## src/rtl/matrix_pkg.sv

```systemverilog
// Shared definitions for the matrix coprocessor front end and its arithmetic units:
// instruction opcodes, op_select codes, loader FSM states and matrix geometry.
package matrix_pkg;

    localparam int LANE_W    = 8;
    localparam int NUM_LANES = 32;
    localparam int MAT_DIM   = 5;
    localparam int MAT_ELEMS = MAT_DIM * MAT_DIM;

    localparam logic [2:0] OPC_NOP    = 3'b000;
    localparam logic [2:0] OPC_LOAD   = 3'b001;
    localparam logic [2:0] OPC_COMMIT = 3'b010;
    localparam logic [2:0] OPC_EXEC   = 3'b011;
    localparam logic [2:0] OPC_CLEAR  = 3'b100;
    localparam logic [2:0] OPC_CLRERR = 3'b101;

    // Code 10 is an alias of sum so that every op_select value is meaningful.
    localparam logic [1:0] OPS_SUM       = 2'b00;
    localparam logic [1:0] OPS_SUB       = 2'b01;
    localparam logic [1:0] OPS_SUM_ALT   = 2'b10;
    localparam logic [1:0] OPS_TRANSPOSE = 2'b11;

    typedef enum logic [1:0] {
        ST_IDLE  = 2'd0,
        ST_WRITE = 2'd1,
        ST_EXEC  = 2'd2
    } state_t;

    function automatic int unsigned elem_lane(input int unsigned row, input int unsigned col);
        return row * MAT_DIM + col;
    endfunction

endpackage

```

## src/rtl/matrix_loader.sv

```systemverilog
// Host-facing loader: assembles int8 matrices in a staging buffer, commits them to the
// matrix RAM and launches coprocessor operations with a bounded wait for op_done.
module matrix_loader
    import matrix_pkg::*;
#(
    parameter int DATA_W  = 256,
    parameter int ELEM_W  = 8,
    parameter int ADDR_W  = 8,
    parameter int TIMEOUT = 255
) (
    input  logic              clk,
    input  logic              rst,
    input  logic [31:0]       instr,
    input  logic              instr_valid,
    output logic              instr_ready,
    output logic [ADDR_W-1:0] ram_address,
    output logic [DATA_W-1:0] ram_data,
    output logic              ram_wren,
    output logic [1:0]        op_select,
    output logic              start_operation,
    input  logic              op_done,
    output logic              exec_done,
    output logic              error,
    output logic [1:0]        state_dbg
);

    localparam int CNT_W = $clog2(TIMEOUT + 1);
    localparam logic [CNT_W-1:0] CNT_LAST = CNT_W'(TIMEOUT - 1);

    state_t            state_q;
    state_t            state_d;
    logic [DATA_W-1:0] buf_q;
    logic [ADDR_W-1:0] addr_q;
    logic [1:0]        opsel_q;
    logic [CNT_W-1:0]  cnt_q;
    logic              exec_done_q;
    logic              error_q;
    logic [2:0]        opcode;
    logic [4:0]        lane;
    logic              unused_instr_bits;

    assign opcode            = instr[2:0];
    assign lane              = instr[7:3];
    assign unused_instr_bits = ^instr[31:16];

    // Handshake: an instruction transfers on a rising edge where instr_valid && instr_ready;
    // instr_ready is high exactly in IDLE, so the host holds instr/instr_valid until then.
    always_comb begin
        state_d         = state_q;
        instr_ready     = 1'b0;
        ram_wren        = 1'b0;
        start_operation = 1'b0;
        case (state_q)
            ST_IDLE: begin
                instr_ready = 1'b1;
                if (instr_valid) begin
                    if (opcode == OPC_COMMIT) begin
                        state_d = ST_WRITE;
                    end else if (opcode == OPC_EXEC) begin
                        state_d = ST_EXEC;
                    end
                end
            end
            ST_WRITE: begin
                ram_wren = 1'b1;
                state_d  = ST_IDLE;
            end
            ST_EXEC: begin
                start_operation = 1'b1;
                if (op_done || cnt_q == CNT_LAST) begin
                    state_d = ST_IDLE;
                end
            end
            default: begin
                state_d = ST_IDLE;
            end
        endcase
    end

    always_ff @(posedge clk or negedge rst) begin
        if (!rst) begin
            state_q <= ST_IDLE;
        end else begin
            state_q <= state_d;
        end
    end

    always_ff @(posedge clk or negedge rst) begin
        if (!rst) begin
            buf_q       <= '0;
            addr_q      <= '0;
            opsel_q     <= '0;
            cnt_q       <= '0;
            exec_done_q <= 1'b0;
            error_q     <= 1'b0;
        end else begin
            exec_done_q <= 1'b0;
            case (state_q)
                ST_IDLE: begin
                    if (instr_valid) begin
                        case (opcode)
                            OPC_LOAD:   buf_q[lane*ELEM_W +: ELEM_W] <= instr[8 +: ELEM_W];
                            OPC_COMMIT: addr_q <= instr[3 +: ADDR_W];
                            OPC_EXEC: begin
                                opsel_q <= instr[4:3];
                                cnt_q   <= '0;
                            end
                            OPC_CLEAR:  buf_q <= '0;
                            OPC_CLRERR: error_q <= 1'b0;
                            3'b110, 3'b111: error_q <= 1'b1;
                            default: ;
                        endcase
                    end
                end
                ST_EXEC: begin
                    // op_done has priority over the timeout on the same edge.
                    if (op_done) begin
                        exec_done_q <= 1'b1;
                    end else if (cnt_q == CNT_LAST) begin
                        error_q <= 1'b1;
                    end else begin
                        cnt_q <= cnt_q + 1'b1;
                    end
                end
                default: ;
            endcase
        end
    end

    assign ram_address = addr_q;
    assign ram_data    = buf_q;
    assign op_select   = opsel_q;
    assign exec_done   = exec_done_q;
    assign error       = error_q;
    assign state_dbg   = state_q;

endmodule

```

## config.mk

```make
export PLATFORM = asap7
export DESIGN_NAME = matrix_loader
export DESIGN_NICKNAME = d
export VERILOG_FILES = /design/src/rtl/matrix_pkg.sv /design/src/rtl/matrix_loader.sv
export SDC_FILE = /design/constraint.sdc
export NUM_CORES = 1
export LEC_CHECK = 0
export ABC_AREA = 1
export BUFFER_PORTS_ARGS = -buffer_cell BUFx4_ASAP7_75t_R
export CORE_ASPECT_RATIO = 0.8
export CORE_MARGIN = 3
export CORE_UTILIZATION = 60
export CORNER = BC
export CTS_BUF_LIST = BUFx8_ASAP7_75t_R
export CTS_CLUSTER_SIZE = 20
export DETAILED_ROUTE_END_ITERATION = 8
export PLACE_DENSITY = 0.86
export SLEW_MARGIN = 20
export SYNTH_ARGS = -nofsm -noshare
export SYNTH_HDL_FRONTEND = slang
export SYNTH_SLANG_ARGS = --single-unit
```

## constraint.sdc

```tcl
# times in ps, capacitances in fF
create_clock -name clk -period 340 [get_ports clk]
set_clock_uncertainty 5 [all_clocks]
set_input_delay 68 -clock clk [delete_from_list [all_inputs] [get_ports clk]]
set_output_delay 68 -clock clk [all_outputs]
set_load 10 [all_outputs]
```

==> summary.md, run 1 <==
| Metric | Value |
|---|---|
| Synth Area per Inst | `between 0.1 and 0.15 sq um` |
| RSZ-0062 raised after global routing | `no` |
| Die area | `approximately 640 sq um` |
| Starting density of the core | `between 60% and 70%` |
| Per-cell routed wire length | `2.62 um` |
| Max transition margin | `between 50% and 60%` |
| Clk pin slew, worst setup/hold paths | `about 13 ps` |
| Worst path required time | `~270 ps` |
| Crit Path Category | `flop to output pin` |
| DR pass1 iterations | `4` |
| Crit-path max cell delay | `about 56 ps` |
| Worst setup margin | `64.0 ps` |
| Final setup violation count | `0` |
| Overall power | `between 3 and 4 mW` |
| Dpl cells | `between 2,000 and 2,500` |
| Post-cts gate resize count | `0` |
| Synth Cell Area | `between 200 and 250 sq um` |
| Max Root-Sink Buffers | `3` |
| Fmax | `roughly 3.6 GHz` |
| Crit path DAT | `about 200 ps` |
| Hold/Removal Path Class | `input pin to async pin` |
| Clock tree root driver cell | `BUFx8` |
| WHS | `-0.112 ps` |
| Vias in the first global route | `15,000` |
| Min Clock Period, post-route | `between 200 and 300 ps` |
| Failing checks | `negative hold slack` |
| Period utilisation layout | `about four fifths` |
| Post-route ant nets | `0` |
| Final #Nets | `about 2,200` |
| Gr usage total | `around 11%` |
| Ys Warns | `1` |
| Row Count | `63` |
| Critical Path Start Type | `flop` |
| Sequential area share after synthesis | `between 40% and 50%` |
| Port bufs | `about 290` |
| Drc violations | `0` |
| GPL Wtd Cong | `slightly below 0.6` |
| Final Core Density | `approximately 75%` |
| Final cell count without fillers | `between 2,000 and 2,500` |
| Max-cap violation count | `0` |
| DP HPWL | `4830 um` |
| Max FO, Critical Path | `7` |
| Status | `finished, violations left` |
| Setup WS pre-CTS | `around 30 ps` |
| Final wirelength | `roughly 6000 um` |
| Core area | `367 sq um` |
| Area grow syn2layout | `22.7%` |
| Antenna cell count | `0` |
| Critical Path End Type | `output pin` |
| First-pass GRT wire length | `between 9000 and 10,000 um` |
| Final Hold Viols | `1` |
| Via density | `between 7 and 8` |
| Maximum VDD drop | `10.2 mV` |
| Multi-input gate area | `between 90 and 100 sq um` |
| Die height | `roughly 23 um` |
| Register area | `between 100 and 150 sq um` |
| Largest net degree at the start of global routing | `62` |
| TritonCTS clock tree | `done` |
| Filler cells | `1,861` |
| CTS Buf Count | `31` |
| #FFs+latches synth | `roughly 280` |
| Crit path max-delay cell type | `DFFASRHQNx1` |
| CTS Sinks | `~280` |
| H-tree lvl count | `1` |
| Remaining Overflow, GRT | `0` |
| Vias | `roughly 17,000` |
| Setup_tns | `0 ps` |
| Die X | `roughly 28 um` |
| Setup Buffers After CTS | `0` |
| Worst-Skew Late Latency | `65 ps` |
| Crit-path cells | `INVx2, NOR2x1, BUFx4` |
| Unique masters post-synth | `31` |
| Leak | `between 100 and 150 nW` |
| Iter 0 DRT Violations | `about 400` |
| Pwr dens | `~14,000 nW/um^2` |
| Slew @ Worst Pin | `157 ps` |
| Ports | `about 300` |
| Cells after synthesis | `about 1,600` |
| Max Slew Vio Count | `0` |
| # hold bufs at CTS | `0` |
| Layout cell share with drive strength beyond 1 | `19.8%` |
-- kinds of logic after synthesis --
| group | Yosys count | synth area share [%] |
|---|---|---|
| and+or+nand+nor | 554 | 24.1 |
| buffers and inverters | 422 | 9.52 |
| other | 1 | 0.0195 |
| xor gates and xnor gates | 6 | 0.428 |
| DFF | 278 | 46.9 |
| AOI/OAI and AO/OA | 378 | 19.0 |
-- sequential cells by signal, summed over array words and instances, names as in the netlist --
register,flops
ram_data,256
exec_done,1
error,1
op_select,2
state_dbg,2
ram_address,8
cnt_q,8
-- per-layer routing --
metal	vias up	wire [um]	GRT usage [%]
M3	1308	2890	21.9
M7	-	0	0
M5	4	319	2.98
M4	242	1010	5.80
M2	9082	1930	24.2
M6	0	0	0
M1	5896	-	-
-- final timing paths --
check / startpoint / end / slack (ps) / cells after the start
setup / recovery: state_dbg[0] / start_operation / 64 / 3
hold / removal: rst / ram_data[65] / -0.1 / 1
setup reg to reg: state_dbg[0] / ram_data[230] / 71 / 7
hold reg to reg: ram_data[128] / ram_data[128] / 33 / 1
max in group asynchronous: rst / ram_data[12] / 214 / 2
min in group clk: op_done / exec_done / 16 / 2
-- report_power, final --
group	leakage [nW]	switching (mW)	internal, mW
Sequential	30.3	0.151	1.17
Combinational	102	1.09	0.481
Clock	6.55	0.439	0.551
-- cells in the mapped netlist --
cell / instances / share of area, %
AND2x2: 16 / 0.62
AND2x4: 3 / 0.19
AND3x1: 49 / 1.9
AND4x1: 3 / 0.14
AND5x1: 1 / 0.052
AO21x1: 62 / 2.4
AOI211x1: 1 / 0.078
AOI21x1: 14 / 0.73
BUFx2: 45 / 1.5
BUFx3: 19 / 0.74
BUFx6f: 6 / 0.39
DFFASRHQNx1: 278 / 47
INVx1: 341 / 6.6
INVx2: 9 / 0.23
INVx3: 2 / 0.065
NAND2x1: 285 / 11
NAND2x2: 8 / 0.52
NAND3x1: 36 / 2.6
NAND3x2: 1 / 0.13
NOR2x1: 109 / 4.2
NOR2x2: 15 / 0.97
NOR3x1: 10 / 0.71
NOR3x2: 2 / 0.26
OA21x2: 7 / 0.32
OAI21x1: 278 / 14
OAI22x1: 16 / 1.0
OR2x2: 1 / 0.039
OR4x1: 13 / 0.59
OR5x1: 2 / 0.10
TIEHIx1: 1 / 0.019
XOR2x2: 6 / 0.43
-- layout make-up --
type / instances / share of cell area, %
Sequential cell: 278 / 38.2
Inverter: 352 / 5.65
Clock inverter: 13 / 0.238
Clock buffer: 41 / 2.60
Timing Repair Buffer: 325 / 12.0
Multi-Input combinational cell: 938 / 35.5
Tie cell: 278 / 4.41
Tap cell: 126 / 1.33
-- placed cells by master (no fill, tap or decap), types with 36 or more instances in the layout --
cell type,Yosys,layout
INVx1,341,349
BUFx4,0,291
NAND2x1,285,285
OAI21x1,278,278
DFFASRHQNx1,278,278
TIEHIx1,1,278
NOR2x1,109,109
AO21x1,62,62
AND3x1,49,49
BUFx8,0,41
NAND3x1,36,36
-- critical path: cells and delay by family (launching register included) --
kind	cells	cell delay (ps)
flip-flops	1	56
buffers and inverters	2	51
AND/OR/NAND/NOR	1	28
-- per-stage QoR --
step	cell area, sq um	hold slack, ps
floorplan	237	31.4
finish	276	-0.112
CTS	276	7.12
global placement	268	32.5
global route	276	2.28
detailed placement	268	32.7
No activity file was read; power rests on OpenSTA's default activity.
==> run 2, diff against run 1 <==
--- a/config.mk
+++ b/config.mk
@@ -9,12 +9,12 @@
 export BUFFER_PORTS_ARGS = -buffer_cell BUFx4_ASAP7_75t_R
 export CORE_ASPECT_RATIO = 0.8
 export CORE_MARGIN = 3
-export CORE_UTILIZATION = 60
+export CORE_UTILIZATION = 53
 export CORNER = BC
 export CTS_BUF_LIST = BUFx8_ASAP7_75t_R
 export CTS_CLUSTER_SIZE = 20
 export DETAILED_ROUTE_END_ITERATION = 8
-export PLACE_DENSITY = 0.86
+export PLACE_DENSITY = 0.8
 export SLEW_MARGIN = 20
 export SYNTH_ARGS = -nofsm -noshare
 export SYNTH_HDL_FRONTEND = slang
==> constraint.sdc (replaced) <==
# times in ps, capacitances in fF
create_clock -name clk -period 240 [get_ports clk]
set_clock_uncertainty 5 [all_clocks]
set_input_delay 48 -clock clk [delete_from_list [all_inputs] [get_ports clk]]
set_output_delay 48 -clock clk [all_outputs]
set_load 10 [all_outputs]
==> summary.md, run 2 (synthesized netlist as in run 1, its figures left out) <==
| Metric | Value |
|---|---|
| Final wirelength | `between 6000 and 7000 um` |
| Commonest non-fill, non-tap cells in the layout | `INVx1, BUFx4, NAND2x1` |
| Via density | `6.91` |
| Maximum VDD drop | `roughly 5.7 mV` |
| Antenna cell count | `0` |
| Final #Nets | `2,341` |
| Gr usage total | `a little over a tenth` |
| Max Root-Sink Buffers | `3` |
| Port bufs | `about 300` |
| Max transition margin | `around 54%` |
| H-tree lvl count | `1` |
| Min Clock Period, post-route | `about 230 ps` |
| Commonest non-fill, non-tap cell in the layout | `INVx1` |
| Failing checks | `negative hold slack` |
| Setup_tns | `0 ps` |
| Filler cells | `between 2,000 and 2,500` |
| Final setup violation count | `0` |
| Die height | `roughly 24 um` |
| Max FO, Critical Path | `7` |
| Crit path DAT | `around 180 ps` |
| Post-route ant nets | `0` |
| WHS | `-1.32 ps` |
| Starting density of the core | `a little over half` |
| Vias | `17,000` |
| Worst-Skew Late Latency | `67 ps` |
| Worst path required time | `approximately 190 ps` |
| Status | `finished, violations left` |
| DR pass1 iterations | `4` |
| Max layer used | `M5` |
| GPL Wtd Cong | `just under 0.6` |
| WL M2 | `2050 um` |
| TritonCTS clock tree | `done` |
| Final Hold Viols | `1` |
| DP HPWL | `5100 um` |
| Row Count | `67` |
| Max Slew Vio Count | `0` |
| Layout cell share with drive strength beyond 1 | `between 20% and 30%` |
| CTS Sinks | `about 280` |
| Clock tree root driver cell | `BUFx8` |
| Die X | `a little under 30 um` |
| Pwr dens | `slightly below 20,000 nW/um^2` |
| Hold/Removal Path Class | `input pin to async pin` |
| Leak | `154 nW` |
| First-pass GRT wire length | `9310 um` |
| Largest net degree at the start of global routing | `53` |
| Max reg flops | `approximately 260` |
| Remaining Overflow, GRT | `0` |
| Period utilisation layout | `between 90% and 100%` |
| Fmax | `between 4 and 5 GHz` |
| R2R depth | `9` |
| Iter 0 DRT Violations | `a little under 400` |
| Vias in the first global route | `about 15,000` |
| Max-cap violation count | `0` |
| Critical Path End Type | `output pin` |
| Crit Path Category | `flop to output pin` |
| RSZ-0062 raised after global routing | `no` |
| Drc violations | `0` |
| Die area | `just over 700 sq um` |
| Critical Path Start Type | `flop` |
| Per-cell routed wire length | `~2.6 um` |
| Clk pin slew, worst setup/hold paths | `about 12 ps` |
| Slew @ Worst Pin | `about 150 ps` |
| M3 wire len | `2970 um` |
| CTS Buf Count | `31` |
| WL M4 | `about 1000 um` |
| Area grow syn2layout | `28.1%` |
| Core area | `415 sq um` |
| Ports | `just over 300` |
[run 2: cell types whose count changed in the layout (fill, tap and decap cells not counted)]
| cell | change |
|---|---|
| NOR2x1 | -1 |
| BUFx3 | +55 |
| BUFx2 | +2 |
| BUFx8 | +2 |
| BUFx6f | +43 |
| BUFx24 | +1 |
| INVx3 | -1 |
| NOR2x2 | +1 |
[run 2: per-layer routing]
layer / track usage, % / up-vias
M7: 0 / -
M6: 0 / 0
M5: 2.55 / 0
M4: 5.22 / 234
M3: 20.7 / 1336
M2: 23.2 / 9328
M1: - / 6099
[run 2: layout make-up]
| type | count | area [sq um] | area share, % |
|---|---|---|---|
| tie cells | 278 | 12.2 | 4.22 |
| clock buffers | 43 | 7.52 | 2.61 |
| flip-flops and latches | 278 | 105 | 36.6 |
| repair buffers | 426 | 44.8 | 15.6 |
| well taps | 134 | 3.91 | 1.36 |
| multi-input cells | 938 | 98.0 | 34.0 |
| clock inverters | 12 | 0.583 | 0.203 |
| inverters | 352 | 15.6 | 5.41 |
[run 2: power breakdown]
part	switching, mW	internal (mW)
registers	0.217	1.66
clock network	0.625	0.816
logic	1.55	0.721
total	2.39	3.19
[run 2: final timing paths]
kind	to	from	slack, ps
max in group asynchronous	ram_data[221]	rst	142
min	ram_data[194]	rst	-1
min in group clk	ram_data[22]	instr[14]	8
max reg2reg	ram_data[186]	state_dbg[0]	13
max	start_operation	state_dbg[1]	10
min reg2reg	ram_data[151]	ram_data[151]	33
[run 2: metrics by stage]
step                cell area, sq um  worst slack, ps  util, %  cells  power [mW]
CTS                              288             5.10     69.4   2461        5.61
global route                     288            0.403     69.4   2461        5.74
global placement                 280             3.21     67.3   2402        4.17
floorplan                        237             5.10        -   1916        3.44
detailed placement               280            0.319     67.3   2402        4.18
finish                           288             9.62     69.4   2461        5.58
[run 2: repair_timing]
action | CTS | global route
setup buffers | 2 | 0
endpoints found under the hold margin | 43 | 0
setup endpoints to repair | 2 | 0
resized for setup | 0 | 0
hold buffers | 2 | 0
[run 2: critical path, cell delays in order, from the launching register on]
cell and delay, ps:
DFFASRHQNx1 43, BUFx3 18, NOR2x2 17, BUFx4 31
==> run 3, diff against run 2 <==
--- a/config.mk
+++ b/config.mk
@@ -5,16 +5,15 @@
 export SDC_FILE = /design/constraint.sdc
 export NUM_CORES = 1
 export LEC_CHECK = 0
-export ABC_AREA = 1
 export BUFFER_PORTS_ARGS = -buffer_cell BUFx4_ASAP7_75t_R
 export CORE_ASPECT_RATIO = 0.8
 export CORE_MARGIN = 3
-export CORE_UTILIZATION = 53
+export CORE_UTILIZATION = 57
 export CORNER = BC
 export CTS_BUF_LIST = BUFx8_ASAP7_75t_R
 export CTS_CLUSTER_SIZE = 20
 export DETAILED_ROUTE_END_ITERATION = 8
-export PLACE_DENSITY = 0.8
+export PLACE_DENSITY = 0.83
 export SLEW_MARGIN = 20
 export SYNTH_ARGS = -nofsm -noshare
 export SYNTH_HDL_FRONTEND = slang
==> constraint.sdc (replaced) <==
# times in ps, capacitances in fF
create_clock -name clk -period 228 [get_ports clk]
set_clock_uncertainty 5 [all_clocks]
set_input_delay 45.6 -clock clk [delete_from_list [all_inputs] [get_ports clk]]
set_output_delay 45.6 -clock clk [all_outputs]
set_load 10 [all_outputs]
==> summary.md, run 3 <==
| Metric | Value |
|---|---|
| Count leader, synth | `INVx1` |
| Crit path DAT | `265 ps` |
| Psw | `just under 2 mW` |
| Overall power | `4.87 mW` |
| Max Root-Sink Buffers | `3` |
| Sequential power share | `approximately a third` |
| Crit Path Category | `flop to flop` |
| Commonest non-fill, non-tap cells in the layout | `INVx1, BUFx4, DFFASRHQNx1, TIEHIx1, AO21x1` |
| Clk pwr share | `a little under a third` |
| Maximum VDD drop | `between 10 and 15 mV` |
| Final wirelength | `~5700 um` |
| Delay-heaviest family, CP | `simple AND/OR/NAND/NOR gates` |
| Via density | `roughly 7.6` |
| Clk pin slew, worst setup/hold paths | `between 10 and 15 ps` |
| Per-cell routed wire length | `between 2 and 3 um` |
| WHS | `between 3 and 4 ps` |
| Min Clock Period, post-route | `221 ps` |
| Setup WS pre-CTS | `-5.28 ps` |
| RSZ-0062 raised after global routing | `no` |
| Setup_tns | `0 ps` |
| Hold/Removal Path Class | `input pin to flop` |
| Crit-path max cell delay | `43 ps` |
| Final instance area | `245 sq um` |
| Clock tree root driver cell | `BUFx8` |
| DP HPWL | `roughly 4300 um` |
| CTS Sinks | `around 280` |
| Pwr dens | `a little under 20,000 nW/um^2` |
| Final Core Density | `between 70 and 80%` |
| Filler cells | `1,657` |
| FF-to-FF Start | `state_dbg[1]` |
| CTS Buf Count | `31` |
| Max transition margin | `slightly above 60%` |
| Status | `completed` |
| Dpl cell area | `around 240 sq um` |
| First-pass GRT wire length | `8320 um` |
| Max reg flops | `256` |
| Dominant synthesized flop cell | `DFFASRHQNx1` |
| Final #Nets | `1,914` |
| Final Hold Viols | `0` |
| Crit-path cells | `BUFx3, NAND2x2, INVx3, AND5x2, BUFx6f, AND3x1, AO22x1` |
| Worst path required time | `approximately 270 ps` |
| Worst reg2reg endpoint | `ram_data[198]` |
| Antenna cell count | `0` |
| R2R depth | `7` |
| Worst-Skew Late Latency | `65 ps` |
| Critical Path Start Type | `flop` |
| Worst setup margin | `between 6 and 7 ps` |
| Drc violations | `0` |
| #FFs+latches synth | `278` |
| Top cells by area, synth | `DFFASRHQNx1, INVx1, AO21x1` |
| Dpl cells | `roughly 2,000` |
| Die X | `~26 um` |
| Commonest cells in the synthesized netlist | `INVx1, DFFASRHQNx1, AO21x1, AND3x1` |
| Max-cap violation count | `0` |
| Hold endpoint | `error` |
| Core area | `~320 sq um` |
| Ys Warns | `1` |
| Sum of buffers and inverters on the critical path | `3` |
| Slew @ Worst Pin | `121 ps` |
| Register area | `105 sq um` |
| Period utilisation layout | `97.1%` |
| Starting density of the core | `just under 60%` |
| Max Slew Vio Count | `0` |
| Vias in the first global route | `13,400` |
| Largest net degree at the start of global routing | `67` |
| Area grow syn2layout | `28.5%` |
| Unique masters post-synth | `38` |
| Synth area leader | `DFFASRHQNx1` |
| Leak | `between 100 and 150 nW` |
| Crit path max-delay cell type | `DFFASRHQNx1` |
| Gr usage total | `~11%` |
| FFs w/ async S/R, synth | `between 90% and 100%` |
| Multi-input gate area | `roughly 65 sq um` |
| GPL Wtd Cong | `about 0.59` |
| Max FO, Critical Path | `13` |
| TritonCTS clock tree | `done` |
| Hold Path Origin | `instr[1]` |
| P_int | `~2.9 mW` |
| DR pass1 iterations | `4` |
| Post-route ant nets | `0` |
| Layout cell share with drive strength beyond 1 | `25.4%` |
| Final setup violation count | `0` |
| Cells after synthesis | `approximately 1,300` |
| Die height | `22.3 um` |
| Synth Area per Inst | `~0.15 sq um` |
| Worst Hold Depth | `3` |
| Vias | `about 15,000` |
| Critical Path End Type | `flop` |
| Ports | `around 310` |
| Commonest non-fill, non-tap cell in the layout | `INVx1` |
| Iter 0 DRT Violations | `about 400` |
| Sequential area share after synthesis | `55.3%` |
| Switching portion of total power | `roughly two fifths` |
| Fmax | `between 4 and 5 GHz` |
| Logic pwr share | `approximately a third` |
| Flop-to-flop setup slack | `7 ps` |
| Share of the synthesized area in the top cell type | `about 55%` |
| Die area | `around 590 sq um` |
| Row Count | `59` |
| Port bufs | `292` |
| Remaining Overflow, GRT | `0` |
| Synth Cell Area | `190 sq um` |
| Final cell count without fillers | `just over 2,000` |
| H-tree lvl count | `1` |
[run 3: cell types whose count changed in the layout (fill, tap and decap cells not counted), moves of 27 or more]
| cell | delta |
|---|---|
| AND3x1 | +40 |
| AO21x1 | +60 |
| AO32x1 | +66 |
| AOI21x1 | +52 |
| BUFx3 | -32 |
| BUFx6f | -27 |
| INVx1 | -49 |
| NAND2x1 | -262 |
| NAND3x1 | -35 |
| NOR2x1 | -62 |
| OAI21x1 | -259 |
[run 3: kinds of logic after synthesis]
family / Yosys count / share of synthesized area (%)
XOR/XNOR: 4 / 0.345
AND/OR/NAND/NOR: 265 / 13.3
flip-flops: 278 / 55.3
AO/OA/AOI/OAI: 359 / 20.5
buffers and inverters: 382 / 10.5
other: 1 / 0.0230
[run 3: what timing repair did]
item	4_1_cts	5_1_grt
hold buffers	3	0
gates resized for setup	4	5
setup buffers	4	0
hold endpoints to repair	18	0
pin swaps	0	2
gates cloned	0	0
endpoints found under the setup margin	4	7
[run 3: worst max-delay path by stage]
stage / from / slack, ps / end / cells after the start
finish: state_dbg[1] / 7 / ram_data[198] / 7
CTS: state_dbg[1] / 0.3 / start_operation / 4
global route: state_dbg[1] / 1 / instr_ready / 4
floorplan: state_dbg[1] / 0.7 / cnt_q[4] / 6
global placement: instr[6] / -4 / ram_data[114] / 6
detailed placement: instr[6] / -5 / ram_data[114] / 6
[run 3: power by group through the flow]
stage	Sequential (mW)	Combinational (mW)	Clock (mW)
floorplan	1.68	1.20	0
global placement	1.70	1.71	0
detailed placement	1.70	1.72	0
CTS	1.68	1.73	1.47
global route	1.69	1.77	1.53
finish	1.68	1.72	1.47
[run 3: tightest hold or removal path: cells and delay by family]
| family | cells | cell delay (ps) |
|---|---|---|
| AOI/OAI and AO/OA | 2 | 18 |
| buffers and inverters | 1 | 20 |
[run 3: final cells by class]
cell class / count / area share (%)
multi-input combinational: 628 / 26.6
sequential: 278 / 43.1
tie: 278 / 4.97
clock buffer: 41 / 2.93
inverter: 297 / 5.35
tap: 118 / 1.41
clock inverter: 11 / 0.334
timing repair buffer: 364 / 15.3
[run 3: routing by layer]
metal	wire length [um]	up-vias	part of all wire [%]	GRT usage, %
M7	0	-	0	0
M6	4	0	0.070	0
M5	234	6	4.1	2.26
M4	1100	253	19	6.86
M3	2650	1554	46	21.9
M2	1720	8323	30	23.8
M1	-	5209	-	-
